## config.mk

```make
export PLATFORM = asap7
export DESIGN_NAME = decod_varredura_flat
export DESIGN_NICKNAME = d
export VERILOG_FILES = /design/src/rtl/decod_varredura_if.sv /design/src/rtl/decod_varredura.sv /design/src/flat_wrapper.sv
export SDC_FILE = /design/constraint.sdc
export NUM_CORES = 1
export LEC_CHECK = 0
export ABC_CLOCK_PERIOD_IN_PS = 250
export BUFFER_PORTS_ARGS = -buffer_cell BUFx2_ASAP7_75t_R
export CAP_MARGIN = 10
export CORE_AREA = 2 2 9 9.2
export CORNER = BC
export DETAILED_ROUTE_END_ITERATION = 8
export DIE_AREA = 0 0 11 11.2
export GPL_TIMING_DRIVEN = 0
export PLACE_DENSITY = 0.62
export SKIP_CTS_REPAIR_TIMING = 1
export SYNTH_ARGS = -nofsm -noshare
export SYNTH_HDL_FRONTEND = slang
export SYNTH_SLANG_ARGS = --single-unit
```

## constraint.sdc

```tcl
# times in ps, capacitances in fF
create_clock -name Clock -period 250 [get_ports Clock]
set_input_delay 0 -clock Clock [delete_from_list [all_inputs] [get_ports Clock]]
set_output_delay 0 -clock Clock [all_outputs]
set_load 2 [all_outputs]
```

## src/rtl/decod_varredura_if.sv

```systemverilog
// Bus between the decoder/scanner and its user.
// The master drives the controls and the index. The slave (the decoder) returns
// the ready flag, the decoded word, the current index and the wrap pulse.
interface decod_varredura_if #(
  parameter int unsigned LARGURA = 4
);
  localparam int unsigned N_SAIDA = 2 ** LARGURA;

  logic               Habilita;
  logic               Modo;
  logic [LARGURA-1:0] Entrada;
  logic               Valido;
  logic               Pronto;
  logic [N_SAIDA-1:0] Saida;
  logic [LARGURA-1:0] Indice;
  logic               Volta;

  modport master (
    output Habilita, Modo, Entrada, Valido,
    input  Pronto, Saida, Indice, Volta
  );

  modport slave (
    input  Habilita, Modo, Entrada, Valido,
    output Pronto, Saida, Indice, Volta
  );
endinterface

```

## src/rtl/decod_varredura.sv

```systemverilog
// One-hot decoder with a direct-decode mode and an auto-scan mode.
// In direct mode, the index is taken with a valid/ready handshake.
// In auto-scan mode, the index steps every PERIODO cycles.
// Build option: DECOD_VARREDURA_ATIVO_BAIXO_EN makes Saida active-low.
module decod_varredura #(
  parameter int unsigned LARGURA = 4,
  parameter int unsigned PERIODO = 4
) (
  input  logic                 Clock,
  input  logic                 Reset,
  decod_varredura_if.slave     bus
);

  localparam int unsigned N_SAIDA = 2 ** LARGURA;
  localparam int unsigned PW      = (PERIODO > 1) ? $clog2(PERIODO) : 1;
  localparam logic [LARGURA-1:0] IDX_MAX = LARGURA'((2 ** LARGURA) - 1);

`ifdef DECOD_VARREDURA_ATIVO_BAIXO_EN
  localparam logic [N_SAIDA-1:0] INATIVO = '1;
`else
  localparam logic [N_SAIDA-1:0] INATIVO = '0;
`endif

  typedef enum logic [1:0] {OCIOSO, DIRETO, VARRE} estado_t;

  estado_t            state_q, state_d;
  logic [LARGURA-1:0] indice_q, indice_d;
  logic [PW-1:0]      presc_q, presc_d;
  logic [N_SAIDA-1:0] saida_q, saida_d;
  logic               volta_q, volta_d;
  logic               pronto_q, pronto_d;

  // State and registered outputs; reset forces the idle picture at once
  always_ff @(posedge Clock or posedge Reset) begin
    if (Reset) begin
      state_q  <= OCIOSO;
      indice_q <= '0;
      presc_q  <= '0;
      saida_q  <= INATIVO;
      volta_q  <= 1'b0;
      pronto_q <= 1'b1;
    end else begin
      state_q  <= state_d;
      indice_q <= indice_d;
      presc_q  <= presc_d;
      saida_q  <= saida_d;
      volta_q  <= volta_d;
      pronto_q <= pronto_d;
    end
  end

  // Next state; priority order is disable, then scan request, then direct transfer
  always_comb begin
    state_d  = state_q;
    indice_d = indice_q;
    presc_d  = presc_q;
    volta_d  = 1'b0;

    if (!bus.Habilita) begin
      state_d  = OCIOSO;
      indice_d = '0;
      presc_d  = '0;
    end else if (bus.Modo) begin
      if (state_q != VARRE) begin
        state_d  = VARRE;
        indice_d = '0;
        presc_d  = '0;
      end else if (presc_q == PW'(PERIODO - 1)) begin
        presc_d  = '0;
        indice_d = indice_q + LARGURA'(1);
        volta_d  = (indice_q == IDX_MAX);
      end else begin
        presc_d  = presc_q + PW'(1);
      end
    end else if (state_q == VARRE) begin
      // Leaving the scan goes through idle; any Valido in this cycle is ignored
      state_d  = OCIOSO;
      indice_d = '0;
      presc_d  = '0;
    end else if (bus.Valido && pronto_q) begin
      state_d  = DIRETO;
      indice_d = bus.Entrada;
      presc_d  = '0;
    end

    pronto_d = (state_d != VARRE);
    if (state_d == OCIOSO) begin
      saida_d = INATIVO;
    end else begin
      saida_d = INATIVO ^ (N_SAIDA'(1) << indice_d);
    end
  end

  assign bus.Pronto = pronto_q;
  assign bus.Saida  = saida_q;
  assign bus.Indice = indice_q;
  assign bus.Volta  = volta_q;

endmodule

```

## src/flat_wrapper.sv

```systemverilog
// flat-port wrapper written by rule: the top's interface ports become plain ports
module decod_varredura_flat 
#(
  parameter int unsigned LARGURA = 4,
  parameter int unsigned PERIODO = 4
)
  (Clock, Reset, bus_Habilita, bus_Modo, bus_Entrada, bus_Valido, bus_Pronto, bus_Saida, bus_Indice, bus_Volta);
  decod_varredura_if #(.LARGURA(LARGURA)) bus_i ();
  input  logic Clock;
  input  logic Reset;
  input wire logic [$bits(bus_i.Habilita)-1:0] bus_Habilita;
  input wire logic [$bits(bus_i.Modo)-1:0] bus_Modo;
  input wire logic [$bits(bus_i.Entrada)-1:0] bus_Entrada;
  input wire logic [$bits(bus_i.Valido)-1:0] bus_Valido;
  output wire logic [$bits(bus_i.Pronto)-1:0] bus_Pronto;
  output wire logic [$bits(bus_i.Saida)-1:0] bus_Saida;
  output wire logic [$bits(bus_i.Indice)-1:0] bus_Indice;
  output wire logic [$bits(bus_i.Volta)-1:0] bus_Volta;
  assign bus_i.Habilita = bus_Habilita;
  assign bus_i.Modo = bus_Modo;
  assign bus_i.Entrada = bus_Entrada;
  assign bus_i.Valido = bus_Valido;
  assign bus_Pronto = bus_i.Pronto;
  assign bus_Saida = bus_i.Saida;
  assign bus_Indice = bus_i.Indice;
  assign bus_Volta = bus_i.Volta;
  decod_varredura #(.LARGURA(LARGURA), .PERIODO(PERIODO)) u_core (.Clock(Clock), .Reset(Reset), .bus(bus_i));
endmodule
```

After elaboration in Yosys (flattened, before gate mapping)
Index checks and enable logic that the tools add are counted.

cells by class
  add/subtract/negate cells = 2
  equality and inequality tests = 6
  shift-type cells = 1
  multiplexer cells = 22
  reductions and logical operators = 2

operator list
  cell                  count
  $mux 4                6
  $mux 2                11
  $mux 16               1
  $shl 1x4->16 const A  1
  $add 4x1->4 const B   1
  $eq 2x2->1 const B    2
  $eq 4x4->1 const B    1
  $mux 1                4
  $ne 2x2->1 const B    2
  $ne 4x1->1 const B    1
  $add 2x1->2 const B   1
  $logic_not 2->1       1
  $logic_and 1x1->1     1

word-level totals
  register bits after elaboration = 26
  input port bits = 9
  output and inout port bits = 22

Longest topological paths before layout
Gate-level depths: netlist of the first run.

  depth in word-level cells = 7
  mapped depth = 8

Least setup slack after synthesis of the first run
OpenSTA, ideal clock, no wires.

  path type = register -> register
  from = register u_core.presc_q[0]
  to = register u_core.saida_q[10] (netlist: u_core.bus.Saida[10])
  setup time = 14.9 ps
  arrival = 187.8 ps
  data required time = 235.1 ps
  setup slack = 47.2 ps
  cell stages (with the launch flop) = 8
  buffers on the path = 2
  clock period less this slack = 202.8 ps
  path through = DFFASRHQNx1 > OR3x1 > XNOR2x2 > AO32x1 > BUFx6f > OA211x2 > BUFx6f > AND4x2

between the ends
  longest elaborated chain between the ends = 7

RTL lines
  item                          RTL line               text
  from (decl)                   decod_varredura.sv:28  logic [PW-1:0] presc_q, presc_d;
  from (signal assigned)        decod_varredura.sv:45  presc_q <= presc_d;
  $eq 2x2->1                    decod_varredura.sv:68  end else if (presc_q == PW'(PERIODO - 1)) begin
  $mux 4                        decod_varredura.sv:68
  $mux 4                        decod_varredura.sv:64  if (state_q != VARRE) begin
  $mux 4                        decod_varredura.sv:63  end else if (bus.Modo) begin
  $mux 4                        decod_varredura.sv:59  if (!bus.Habilita) begin
  named net u_core.indice_d[1]  decod_varredura.sv:27  logic [LARGURA-1:0] indice_q, indice_d;
  $shl 1x4->16                  decod_varredura.sv:90  saida_d = INATIVO ^ (N_SAIDA'(1) << indice_d);
  $mux 16                       decod_varredura.sv:87  if (state_d == OCIOSO) begin
  named net u_core.saida_d[10]  decod_varredura.sv:29  logic [N_SAIDA-1:0] saida_q, saida_d;
  to (signal assigned)          decod_varredura.sv:46  saida_q <= saida_d;
  to (decl)                     decod_varredura.sv:29

The timed path passes the listed nets, and every way through them passes these cells.
A chain may end at the register's enable or synchronous reset.

Final worst setup path of the first run
  from = register u_core.state_q[1]
  to = register u_core.saida_q[3] (netlist: u_core.bus.Saida[3])

between the ends
  longest elaborated chain between the ends = 6
  elaborated cells on any way between the ends = 14
  those cells by class = eq/ne: 2; shift: 1; mux: 10; reduce/logical: 1

RTL lines
  item                                             RTL line                                      text
  from (decl)                                      decod_varredura.sv:26                         estado_t state_q, state_d;
  from (signal assigned)                           decod_varredura.sv:43                         state_q <= state_d;
  $eq 2x2->1 / $ne 2x2->1 (equally long branches)  decod_varredura.sv:75, decod_varredura.sv:64
  $mux 4 (on tied branches)                        decod_varredura.sv:75, decod_varredura.sv:64
  $mux 4 *                                         decod_varredura.sv:63
  $mux 4 *                                         decod_varredura.sv:59
  named net u_core.indice_d[1]                     decod_varredura.sv:27
  $shl 1x4->16 *                                   decod_varredura.sv:90
  $mux 16 *                                        decod_varredura.sv:87
  named net u_core.saida_d[3]                      decod_varredura.sv:29

Mark *: on every way through the listed nets, which the timed path passes. The rest lies on a longest branch.

==> impl_metrics.py, run 1 <==
metrics = {
    "synth": {
        "synth_compound_area_frac": 0.126,
        "synth_adder_area_share": 0,
        "synth_cells": 126,
        "async_flop_share": 1.00,
        "ys_seq_elements": 26,
        "synthSimpleGateAreaFrac": 0.196,
        "synth_xor_area_frac": 0.0172,
        "synth_seq_area_share": 0.530,
        "synth_area_sq_um": 18.6,
        "avgSynthCellArea_sq_um": 0.148,
        "yosys_warnings": 1,
        "ys_types": 26,
        "synth_comb_area_leader": "simple AND/OR/NAND/NOR gates",
        "synth_flop_cell": "DFFASRHQNx1",
    },
    "sta": {
        "setup_tns_ps": 0,
        "holdWs_ps": -1.67,
        "slew_violations": 0,
        "skew_ps": 3.29,
        "period_share": 0.879,
        "max_freq_mhz": 4550,
        "hold_viol": 4,
        "worst_pin_slew_ps": 165,
        "period_needed_ps": 220,
        "worst_slack_ps": 30.2,
        "slew_headroom": 0.486,
        "rsz0062_at_grt": "false",
        "setup_viol": 0,
    },
    "setup_path": {
        "worstPathArrival_ps": 245,
        "crit_type": "reg -> reg",
        "critPathMaxStageDelay_ps": 54,
        "path_buf_inv": 3,
        "path_delay_family": "simple AND/OR/NAND/NOR gates",
        "crit_fanout": 8,
        "crit_path_end_kind": "flop",
        "cp_slowest_cell": "DFFASRHQNx1",
        "startpoint_type": "flop",
        "crit_chain": "INVx1, AND4x2, AO32x1, BUFx6f, OA211x2, BUFx6f, AND4x2",
        "required_ps": 275,
    },
    "pwr": {
        "p_leak_nw": 10.8,
        "p_per_area_nw_per_um2": 8960,
        "power_mw": 0.216,
        "peakVddDrop_mv": 2.17,
    },
    "drt": {
        "wl_per_cell_microns": 1.55,
        "ant_nets": 0,
        "drc": 0,
        "viasPerCell": 5.47,
        "drt-total-wl_microns": 376,
        "dr.first_iter.drc_count": 36,
        "drtPass1Iterations": 2,
        "num_vias": 1323,
    },
    "status": {
        "status": "finished with violations",
        "violations": "hold timing",
    },
    "global_route": {
        "grt_usage": 0.0388,
        "top_usage_layer": "M2",
        "grt_pass1_wl_microns": 617,
        "grtUsagem3": 0.0755,
        "grt-ovfl-total": 0,
        "grt_max_degree": 27,
        "m2_usage": 0.0786,
        "grtUsagem4": 0.0213,
        "first_global_vias": 1221,
    },
    "floorplan": {
        "core-area_sq_um": 48.5,
        "start_util": 0.383,
        "die_w_microns": 11,
        "die-area_sq_um": 123,
        "num_rows": 26,
        "die_y_microns": 11.2,
        "ios": 31,
    },
    "job": {
        "drv_cap": 0,
    },
    "final_layout": {
        "n_antenna_cell": 0,
        "layout_commonest_cell": "BUFx2",
        "final_cell_mix": "BUFx2, INVx1, DFFASRHQNx1, TIEHIx1, AND4x2",
        "ff_latch_area_sq_um": 9.86,
        "syn_to_final_growth_pct": 29.3,
        "nNetsFinal": 200,
        "drive_gt1_frac": 0.347,
        "num-fill-cells": 259,
        "multi_input_area_sq_um": 6.31,
    },
    "clocking": {
        "cts-root-buf": "BUFx2",
        "clk_path_buf_depth": 2,
        "clk_pin_slew_ps": 33,
        "htreeDepth": 1,
        "clock_latency_ps": 37,
        "numCtsBuffers": 3,
        "cts_tree": "done",
        "cts.sinks": 26,
    },
    "place": {
        "post-place-ws_ps": 38.2,
        "detailed_place_hpwl_microns": 290,
        "io_buffers": 28,
        "gp_congestion": 0.510,
    },
    "worst_hold_path": {
        "hp-class": "in -> async",
    },
}
synth_stat cells (all sizes together), types with 2 or more instances:
master,n,area (sq um)
AND3,8,0.700
AND4,14,1.57
AO21,6,0.525
AO22,2,0.262
AO32,4,0.467
AOI21,2,0.233
BUF,5,0.729
DFFASRHQN,26,9.86
INV,35,1.66
NAND2,5,0.496
OA211,2,0.233
OAI21,3,0.350
OR3,4,0.350
OR4,2,0.204
XNOR2,2,0.321
path summary, 6_finish.rpt:
check / startpoint / to / slack (ps) / depth (start not counted)
worst max-delay path: u_core.state_q[1]$_DFF_PP0_ / u_core.bus.Saida[3]$_DFF_PP0_ / 30 / 7
worst min-delay path: Reset / u_core.state_q[1]$_DFF_PP0_ / -2 / 2
worst max register to register: u_core.state_q[1]$_DFF_PP0_ / u_core.bus.Saida[3]$_DFF_PP0_ / 30 / 7
worst min register to register: u_core.state_q[0]$_DFF_PP0_ / u_core.state_q[0]$_DFF_PP0_ / 51 / 2
max in group asynchronous: Reset / u_core.bus.Pronto$_DFF_PP1_ / 197 / 2
min in group Clock: bus_Valido / u_core.state_q[0]$_DFF_PP0_ / 0.4 / 4
power breakdown:
group	switching [mW]	leakage [nW]	internal, mW
logic	0.0302	7.96	0.0190
registers	0.00312	2.66	0.0954
clock network	0.0488	0.179	0.0189
total	0.0822	10.8	0.133
flip-flops by register name, indices dropped and copies added (netlist names):
| signal | cells |
|---|---|
| u_core.bus.Pronto | 1 |
| u_core.state_q | 2 |
| u_core.bus.Volta | 1 |
| u_core.bus.Indice | 4 |
| u_core.bus.Saida | 16 |
| u_core.presc_q | 2 |
stage by stage:
step           cell area [sq um]  utilization  instances
3_3_place_gp                23.3        0.479        231
2_1_floorplan               19.7            -        151
6_report                    24.1        0.496        242
5_1_grt                     24.1        0.496        242
3_5_place_dp                23.3        0.479        231
4_1_cts                     23.5        0.485        235
cell type report:
class / count / area share
sequential: 26 / 0.410
multi-input combinational: 59 / 0.262
timing repair buffer: 35 / 0.106
inverter: 35 / 0.0691
tap: 52 / 0.0630
tie: 26 / 0.0473
buffer: 5 / 0.0303
clock buffer: 3 / 0.00909
clock inverter: 1 / 0.00303
worst reg2reg max path, stage by stage, from the launching register on:
cell and delay, ps:
DFFASRHQNx1 54, INVx1 19, AND4x2 34, AO32x1 23
BUFx6f 14, OA211x2 21, BUFx6f 15, AND4x2 26
metal layers:
layer	wire length [microns]	part of all wire
M2	134	0.36
M3	183	0.49
M4	40	0.11
M5	17	0.045
M6	0	0
M7	0	0
cell families after synthesis:
kind of cell,after synthesis
AO/OA/AOI/OAI,21
XOR/XNOR,2
buffers and inverters,40
flip-flops,26
other,1
AND/OR/NAND/NOR,36
Note: power is estimated with default switching activity, not from simulation.
==> inputs of run 2 (changes only) <==
--- a/config.mk
+++ b/config.mk
@@ -8,10 +8,10 @@
 export ABC_CLOCK_PERIOD_IN_PS = 250
 export BUFFER_PORTS_ARGS = -buffer_cell BUFx2_ASAP7_75t_R
 export CAP_MARGIN = 10
-export CORE_AREA = 2 2 9 9.2
+export CORE_AREA = 2 2 7.3 11.4
 export CORNER = BC
 export DETAILED_ROUTE_END_ITERATION = 8
-export DIE_AREA = 0 0 11 11.2
+export DIE_AREA = 0 0 9.3 13.4
 export GPL_TIMING_DRIVEN = 0
 export PLACE_DENSITY = 0.62
 export SKIP_CTS_REPAIR_TIMING = 1
==> run 2 against run 1 <==
Compared with the run above:
- the flow now finishes without violations
- clock skew is essentially flat
- power grew 0.20%
- worst hold slack gained 3.2 ps
- worst setup slack gained 0.13 ps
- final cell count grew 7.9%
- sequential share of layout area shrank 1.1 points
- fmax is essentially flat
- routed wire length grew 1.6%
- first-iteration DRC count grew 47%
- core utilization grew 1.9 points
- die area grew 1.2%
- critical path type unchanged
- highest routed layer unchanged
==> impl_metrics.py, run 2 (synthesized netlist as in run 1, its figures left out) <==
metrics = {
    "drt": {
        "drt-total-wl_microns": 382,
        "drc": 0,
        "wl_per_cell_microns": 1.46,
        "viasPerCell": 5.16,
        "dr_wl_m4_microns": 25,
        "num_vias": 1347,
        "ant_nets": 0,
        "m2Wirelength_microns": 119,
        "dr.first_iter.drc_count": 53,
        "m3_length_microns": 219,
        "drtPass1Iterations": 2,
    },
    "pwr": {
        "peakVddDrop_mv": 3.21,
        "p_per_area_nw_per_um2": 8730,
        "p_leak_nw": 10.9,
    },
    "clocking": {
        "cts.sinks": 26,
        "clk_pin_slew_ps": 33,
        "cts-root-buf": "BUFx2",
        "clk_path_buf_depth": 2,
        "cts_tree": "done",
        "clock_latency_ps": 37,
        "htreeDepth": 1,
        "numCtsBuffers": 3,
    },
    "setup_path": {
        "cp_slowest_cell": "DFFASRHQNx1",
        "worstPathArrival_ps": 245,
        "cp_common_cell": "BUFx6f",
        "crit_fanout": 8,
        "critPathMaxStageDelay_ps": 59,
        "crit_chain": "OR3x1, XNOR2x2, AO32x1, BUFx6f, OA211x2, BUFx6f, AND4x2",
        "required_ps": 275,
        "startpoint_type": "flop",
        "crit_type": "reg -> reg",
        "crit_path_end_kind": "flop",
    },
    "sta": {
        "period_needed_ps": 220,
        "worst_pin_slew_ps": 156,
        "slew_violations": 0,
        "period_share": 0.879,
        "max_freq_mhz": 4550,
        "rsz0062_at_grt": "false",
        "setup_tns_ps": 0,
        "hold_viol": 0,
        "slew_headroom": 0.514,
        "skew_ps": 3.30,
        "setup_viol": 0,
    },
    "final_layout": {
        "n_antenna_cell": 0,
        "syn_to_final_growth_pct": 33.0,
        "utilization": 0.515,
        "largest_reg_flops": 16,
        "nNetsFinal": 203,
        "drive_gt1_frac": 0.358,
        "num-fill-cells": 270,
        "fin_cells": 261,
        "layout_commonest_cell": "BUFx2",
        "final_cell_area_sq_um": 24.7,
        "final_cell_mix": "BUFx2, INVx1, DFFASRHQNx1, TIEHIx1, AND4x2",
    },
    "global_route": {
        "grt_max_degree": 27,
        "grt-ovfl-total": 0,
        "grt_pass1_wl_microns": 594,
        "grt_usage": 0.0363,
        "first_global_vias": 1287,
    },
    "place": {
        "post-place-cells": 247,
        "postPlaceCellArea_sq_um": 23.7,
        "detailed_place_hpwl_microns": 311,
        "io_buffers": 28,
        "gp_congestion": 0.532,
    },
    "floorplan": {
        "ios": 31,
        "die-area_sq_um": 125,
        "die_y_microns": 13.4,
        "core-area_sq_um": 48.1,
        "die_w_microns": 9.30,
        "num_rows": 34,
        "start_util": 0.387,
    },
    "job": {
        "drv_cap": 0,
    },
    "worst_hold_path": {
        "hp-class": "in -> reg",
    },
    "status": {
        "status": "finished clean",
    },
}
## run 2: cell count changes in the layout (fill, tap and decap cells not counted)
cell / before / now
BUFx2: 38 / 41
## run 2: stage by stage
stage               power [mW]  hold slack [ps]  setup slack, ps
floorplan                0.138             7.84             47.2
global route             0.225             1.06             26.9
CTS                      0.213            -34.3             31.7
finish                   0.216             1.54             30.3
global placement         0.147             10.6             38.9
detailed placement       0.148             10.8             37.5
## run 2: worst paths after layout
check                                               startpoint                        endpoint  slack (ps)  depth (start not counted)
min in group asynchronous                                Reset  u_core.bus.Saida[12]$_DFF_PP0_           7                          3
worst max register to register   u_core.presc_q[0]$_DFFE_PP0P_  u_core.bus.Saida[11]$_DFF_PP0_          30                          7
max in group asynchronous                                Reset     u_core.bus.Pronto$_DFF_PP1_         184                          3
worst min register to register  u_core.bus.Indice[3]$_DFF_PP0_      u_core.bus.Volta$_DFF_PP0_          51                          2
worst max-delay path             u_core.presc_q[0]$_DFFE_PP0P_  u_core.bus.Saida[11]$_DFF_PP0_          30                          7
worst min-delay path                              bus_Habilita  u_core.bus.Indice[0]$_DFF_PP0_           2                          4
## run 2: where the power goes
part,leakage (nW),internal [mW],switching [mW]
clock,0.179,0.0189,0.0483
combinational,8.09,0.0198,0.0305
sequential,2.66,0.0954,0.00310
## run 2: metal layers
layer | part of all wire | track usage
M2 | 0.31 | 0.0578
M3 | 0.57 | 0.0852
M4 | 0.065 | 0.0145
M5 | 0.047 | 0.0170
M6 | 0 | 0
M7 | 0 | 0
## run 2: layout make-up
class / instances / area, sq um / area share
buffer: 5 / 0.729 / 0.0295
clock buffer: 3 / 0.219 / 0.00884
clock inverter: 1 / 0.0729 / 0.00295
inverter: 35 / 1.66 / 0.0672
multi-input combinational: 59 / 6.31 / 0.255
sequential: 26 / 9.86 / 0.398
tap: 68 / 1.98 / 0.0801
tie: 26 / 1.14 / 0.0460
timing repair buffer: 38 / 2.77 / 0.112
## run 2: worst max-delay path, delay by kind of cell (launching register included)
family / cells / cell delay, ps
xor gates and xnor gates: 1 / 22
buffers and inverters: 2 / 29
AOI/OAI and AO/OA: 2 / 41
DFF: 1 / 59
and+or+nand+nor: 2 / 55
==> inputs of run 3 (changes only) <==
--- a/config.mk
+++ b/config.mk
@@ -10,10 +10,12 @@
 export CAP_MARGIN = 10
 export CORE_AREA = 2 2 7.3 11.4
 export CORNER = BC
+export CTS_CLUSTER_SIZE = 16
 export DETAILED_ROUTE_END_ITERATION = 8
 export DIE_AREA = 0 0 9.3 13.4
 export GPL_TIMING_DRIVEN = 0
 export PLACE_DENSITY = 0.62
+export REMOVE_ABC_BUFFERS = 1
 export SKIP_CTS_REPAIR_TIMING = 1
 export SYNTH_ARGS = -nofsm -noshare
 export SYNTH_HDL_FRONTEND = slang
==> run 3 against run 2 <==
Compared with the run above:
- clock skew is 1.3 ps higher
- design area is 2.7% lower
- worst setup slack improved by 8.4 ps
- combinational power down 6.6%
- critical path depth is 1 lower
- register-to-register slack improved by 8 ps
- fmax up 4.0%
- largest cell class unchanged
==> impl_metrics.py, run 3 (synthesized netlist as in run 1, its figures left out) <==
metrics = {
    "worst_hold_path": {
        "hp-class": "in -> reg",
    },
    "global_route": {
        "grt-ovfl-total": 0,
        "grt_pass1_wl_microns": 612,
        "grt_usage": 0.0377,
        "grt_max_degree": 27,
        "first_global_vias": 1281,
    },
    "clocking": {
        "htreeDepth": 1,
        "clk_path_buf_depth": 2,
        "cts_tree": "done",
        "cts.sinks": 26,
        "clk_pin_slew_ps": 34,
        "clock_latency_ps": 38,
        "numCtsBuffers": 3,
        "cts-root-buf": "BUFx2",
    },
    "pwr": {
        "peakVddDrop_mv": 3.46,
        "p_leak_nw": 10.1,
        "p_per_area_nw_per_um2": 8810,
    },
    "setup_path": {
        "required_ps": 274,
        "crit_path_end_kind": "flop",
        "worstPathArrival_ps": 235,
        "startpoint_type": "flop",
        "crit_fanout": 9,
        "crit_type": "reg -> reg",
    },
    "sta": {
        "rsz0062_at_grt": "false",
        "setup_viol": 0,
        "skew_ps": 4.58,
        "period_share": 0.845,
        "hold_viol": 0,
        "setup_tns_ps": 0,
        "worst_pin_slew_ps": 159,
        "slew_violations": 0,
        "holdWs_ps": 2.14,
        "max_freq_mhz": 4730,
        "period_needed_ps": 211,
        "slew_headroom": 0.502,
    },
    "status": {
        "status": "finished clean",
    },
    "drt": {
        "drtPass1Iterations": 2,
        "dr.first_iter.drc_count": 29,
        "drt-total-wl_microns": 389,
        "wl_per_cell_microns": 1.51,
        "viasPerCell": 5.25,
        "m3_length_microns": 225,
        "ant_nets": 0,
        "dr_wl_m4_microns": 29,
        "num_vias": 1349,
        "m2Wirelength_microns": 114,
        "drc": 0,
    },
    "final_layout": {
        "nNetsFinal": 199,
        "layout_commonest_cell": "BUFx2",
        "final_cell_mix": "BUFx2, INVx1, DFFASRHQNx1, TIEHIx1, AND4x2",
        "syn_to_final_growth_pct": 29.5,
        "drive_gt1_frac": 0.344,
        "num-fill-cells": 256,
        "largest_reg_flops": 16,
        "n_antenna_cell": 0,
    },
    "job": {
        "drv_cap": 0,
    },
    "place": {
        "gp_congestion": 0.522,
        "detailed_place_hpwl_microns": 318,
        "io_buffers": 30,
    },
    "floorplan": {
        "num_rows": 34,
        "core-area_sq_um": 48.1,
        "die_w_microns": 9.30,
        "ios": 31,
        "die-area_sq_um": 125,
        "die_y_microns": 13.4,
        "start_util": 0.387,
    },
}
==> run 3: critical path: stages, from the launching register on <==
cell and delay, ps:
DFFASRHQNx1 59, INVx1 18, AO21x1 15, AND5x1 32, OAI21x1 21, INVx2 23, AND4x2 28
==> run 3: per-layer routing <==
metal | global-route usage | share of wire | vias to the layer above
M5 | 0.0176 | 0.051 | 0
M2 | 0.0631 | 0.29 | 732
M7 | 0 | 0 | -
M1 | - | - | 520
M3 | 0.0864 | 0.58 | 73
M4 | 0.0145 | 0.075 | 24
M6 | 0 | 0 | 0
==> run 3: power breakdown <==
group          internal (mW)  switching (mW)
logic                 0.0172          0.0298
registers             0.0954         0.00339
clock network         0.0189          0.0475
total                  0.132          0.0807
==> run 3: final timing paths <==
path | from | end | slack [ps] | cells past startpoint
hold reg to reg | u_core.bus.Indice[3]$_DFF_PP0_ | u_core.bus.Volta$_DFF_PP0_ | 52 | 2
setup reg to reg | u_core.presc_q[0]$_DFFE_PP0P_ | u_core.bus.Saida[3]$_DFF_PP0_ | 39 | 6
hold / removal | bus_Valido | u_core.state_q[0]$_DFF_PP0_ | 2 | 4
setup / recovery | u_core.presc_q[0]$_DFFE_PP0P_ | u_core.bus.Saida[3]$_DFF_PP0_ | 39 | 6
min in group asynchronous | Reset | u_core.bus.Saida[0]$_DFF_PP0_ | 7 | 3
max in group asynchronous | Reset | u_core.bus.Pronto$_DFF_PP1_ | 181 | 3
==> run 3: cell type report <==
| class | instances | area, sq um | area share |
|---|---|---|---|
| Clock inverter | 1 | 0.0729 | 0.00303 |
| Inverter | 35 | 1.66 | 0.0690 |
| Timing Repair Buffer | 39 | 2.84 | 0.118 |
| Clock buffer | 3 | 0.219 | 0.00908 |
| Multi-Input combinational cell | 59 | 6.31 | 0.262 |
| Sequential cell | 26 | 9.86 | 0.409 |
| Tap cell | 68 | 1.98 | 0.0823 |
| Tie cell | 26 | 1.14 | 0.0472 |
==> run 3: stage by stage <==
step | std cells | setup slack (ps) | util | total power, mW | cell area [sq um]
CTS | 248 | 41.2 | 0.487 | 0.211 | 23.4
floorplan | 146 | 59.1 | - | 0.134 | 19.0
global placement | 244 | 46.7 | 0.481 | 0.145 | 23.1
global route | 257 | 31.4 | 0.501 | 0.221 | 24.1
detailed placement | 244 | 45.6 | 0.481 | 0.145 | 23.1
finish | 257 | 38.7 | 0.501 | 0.212 | 24.1
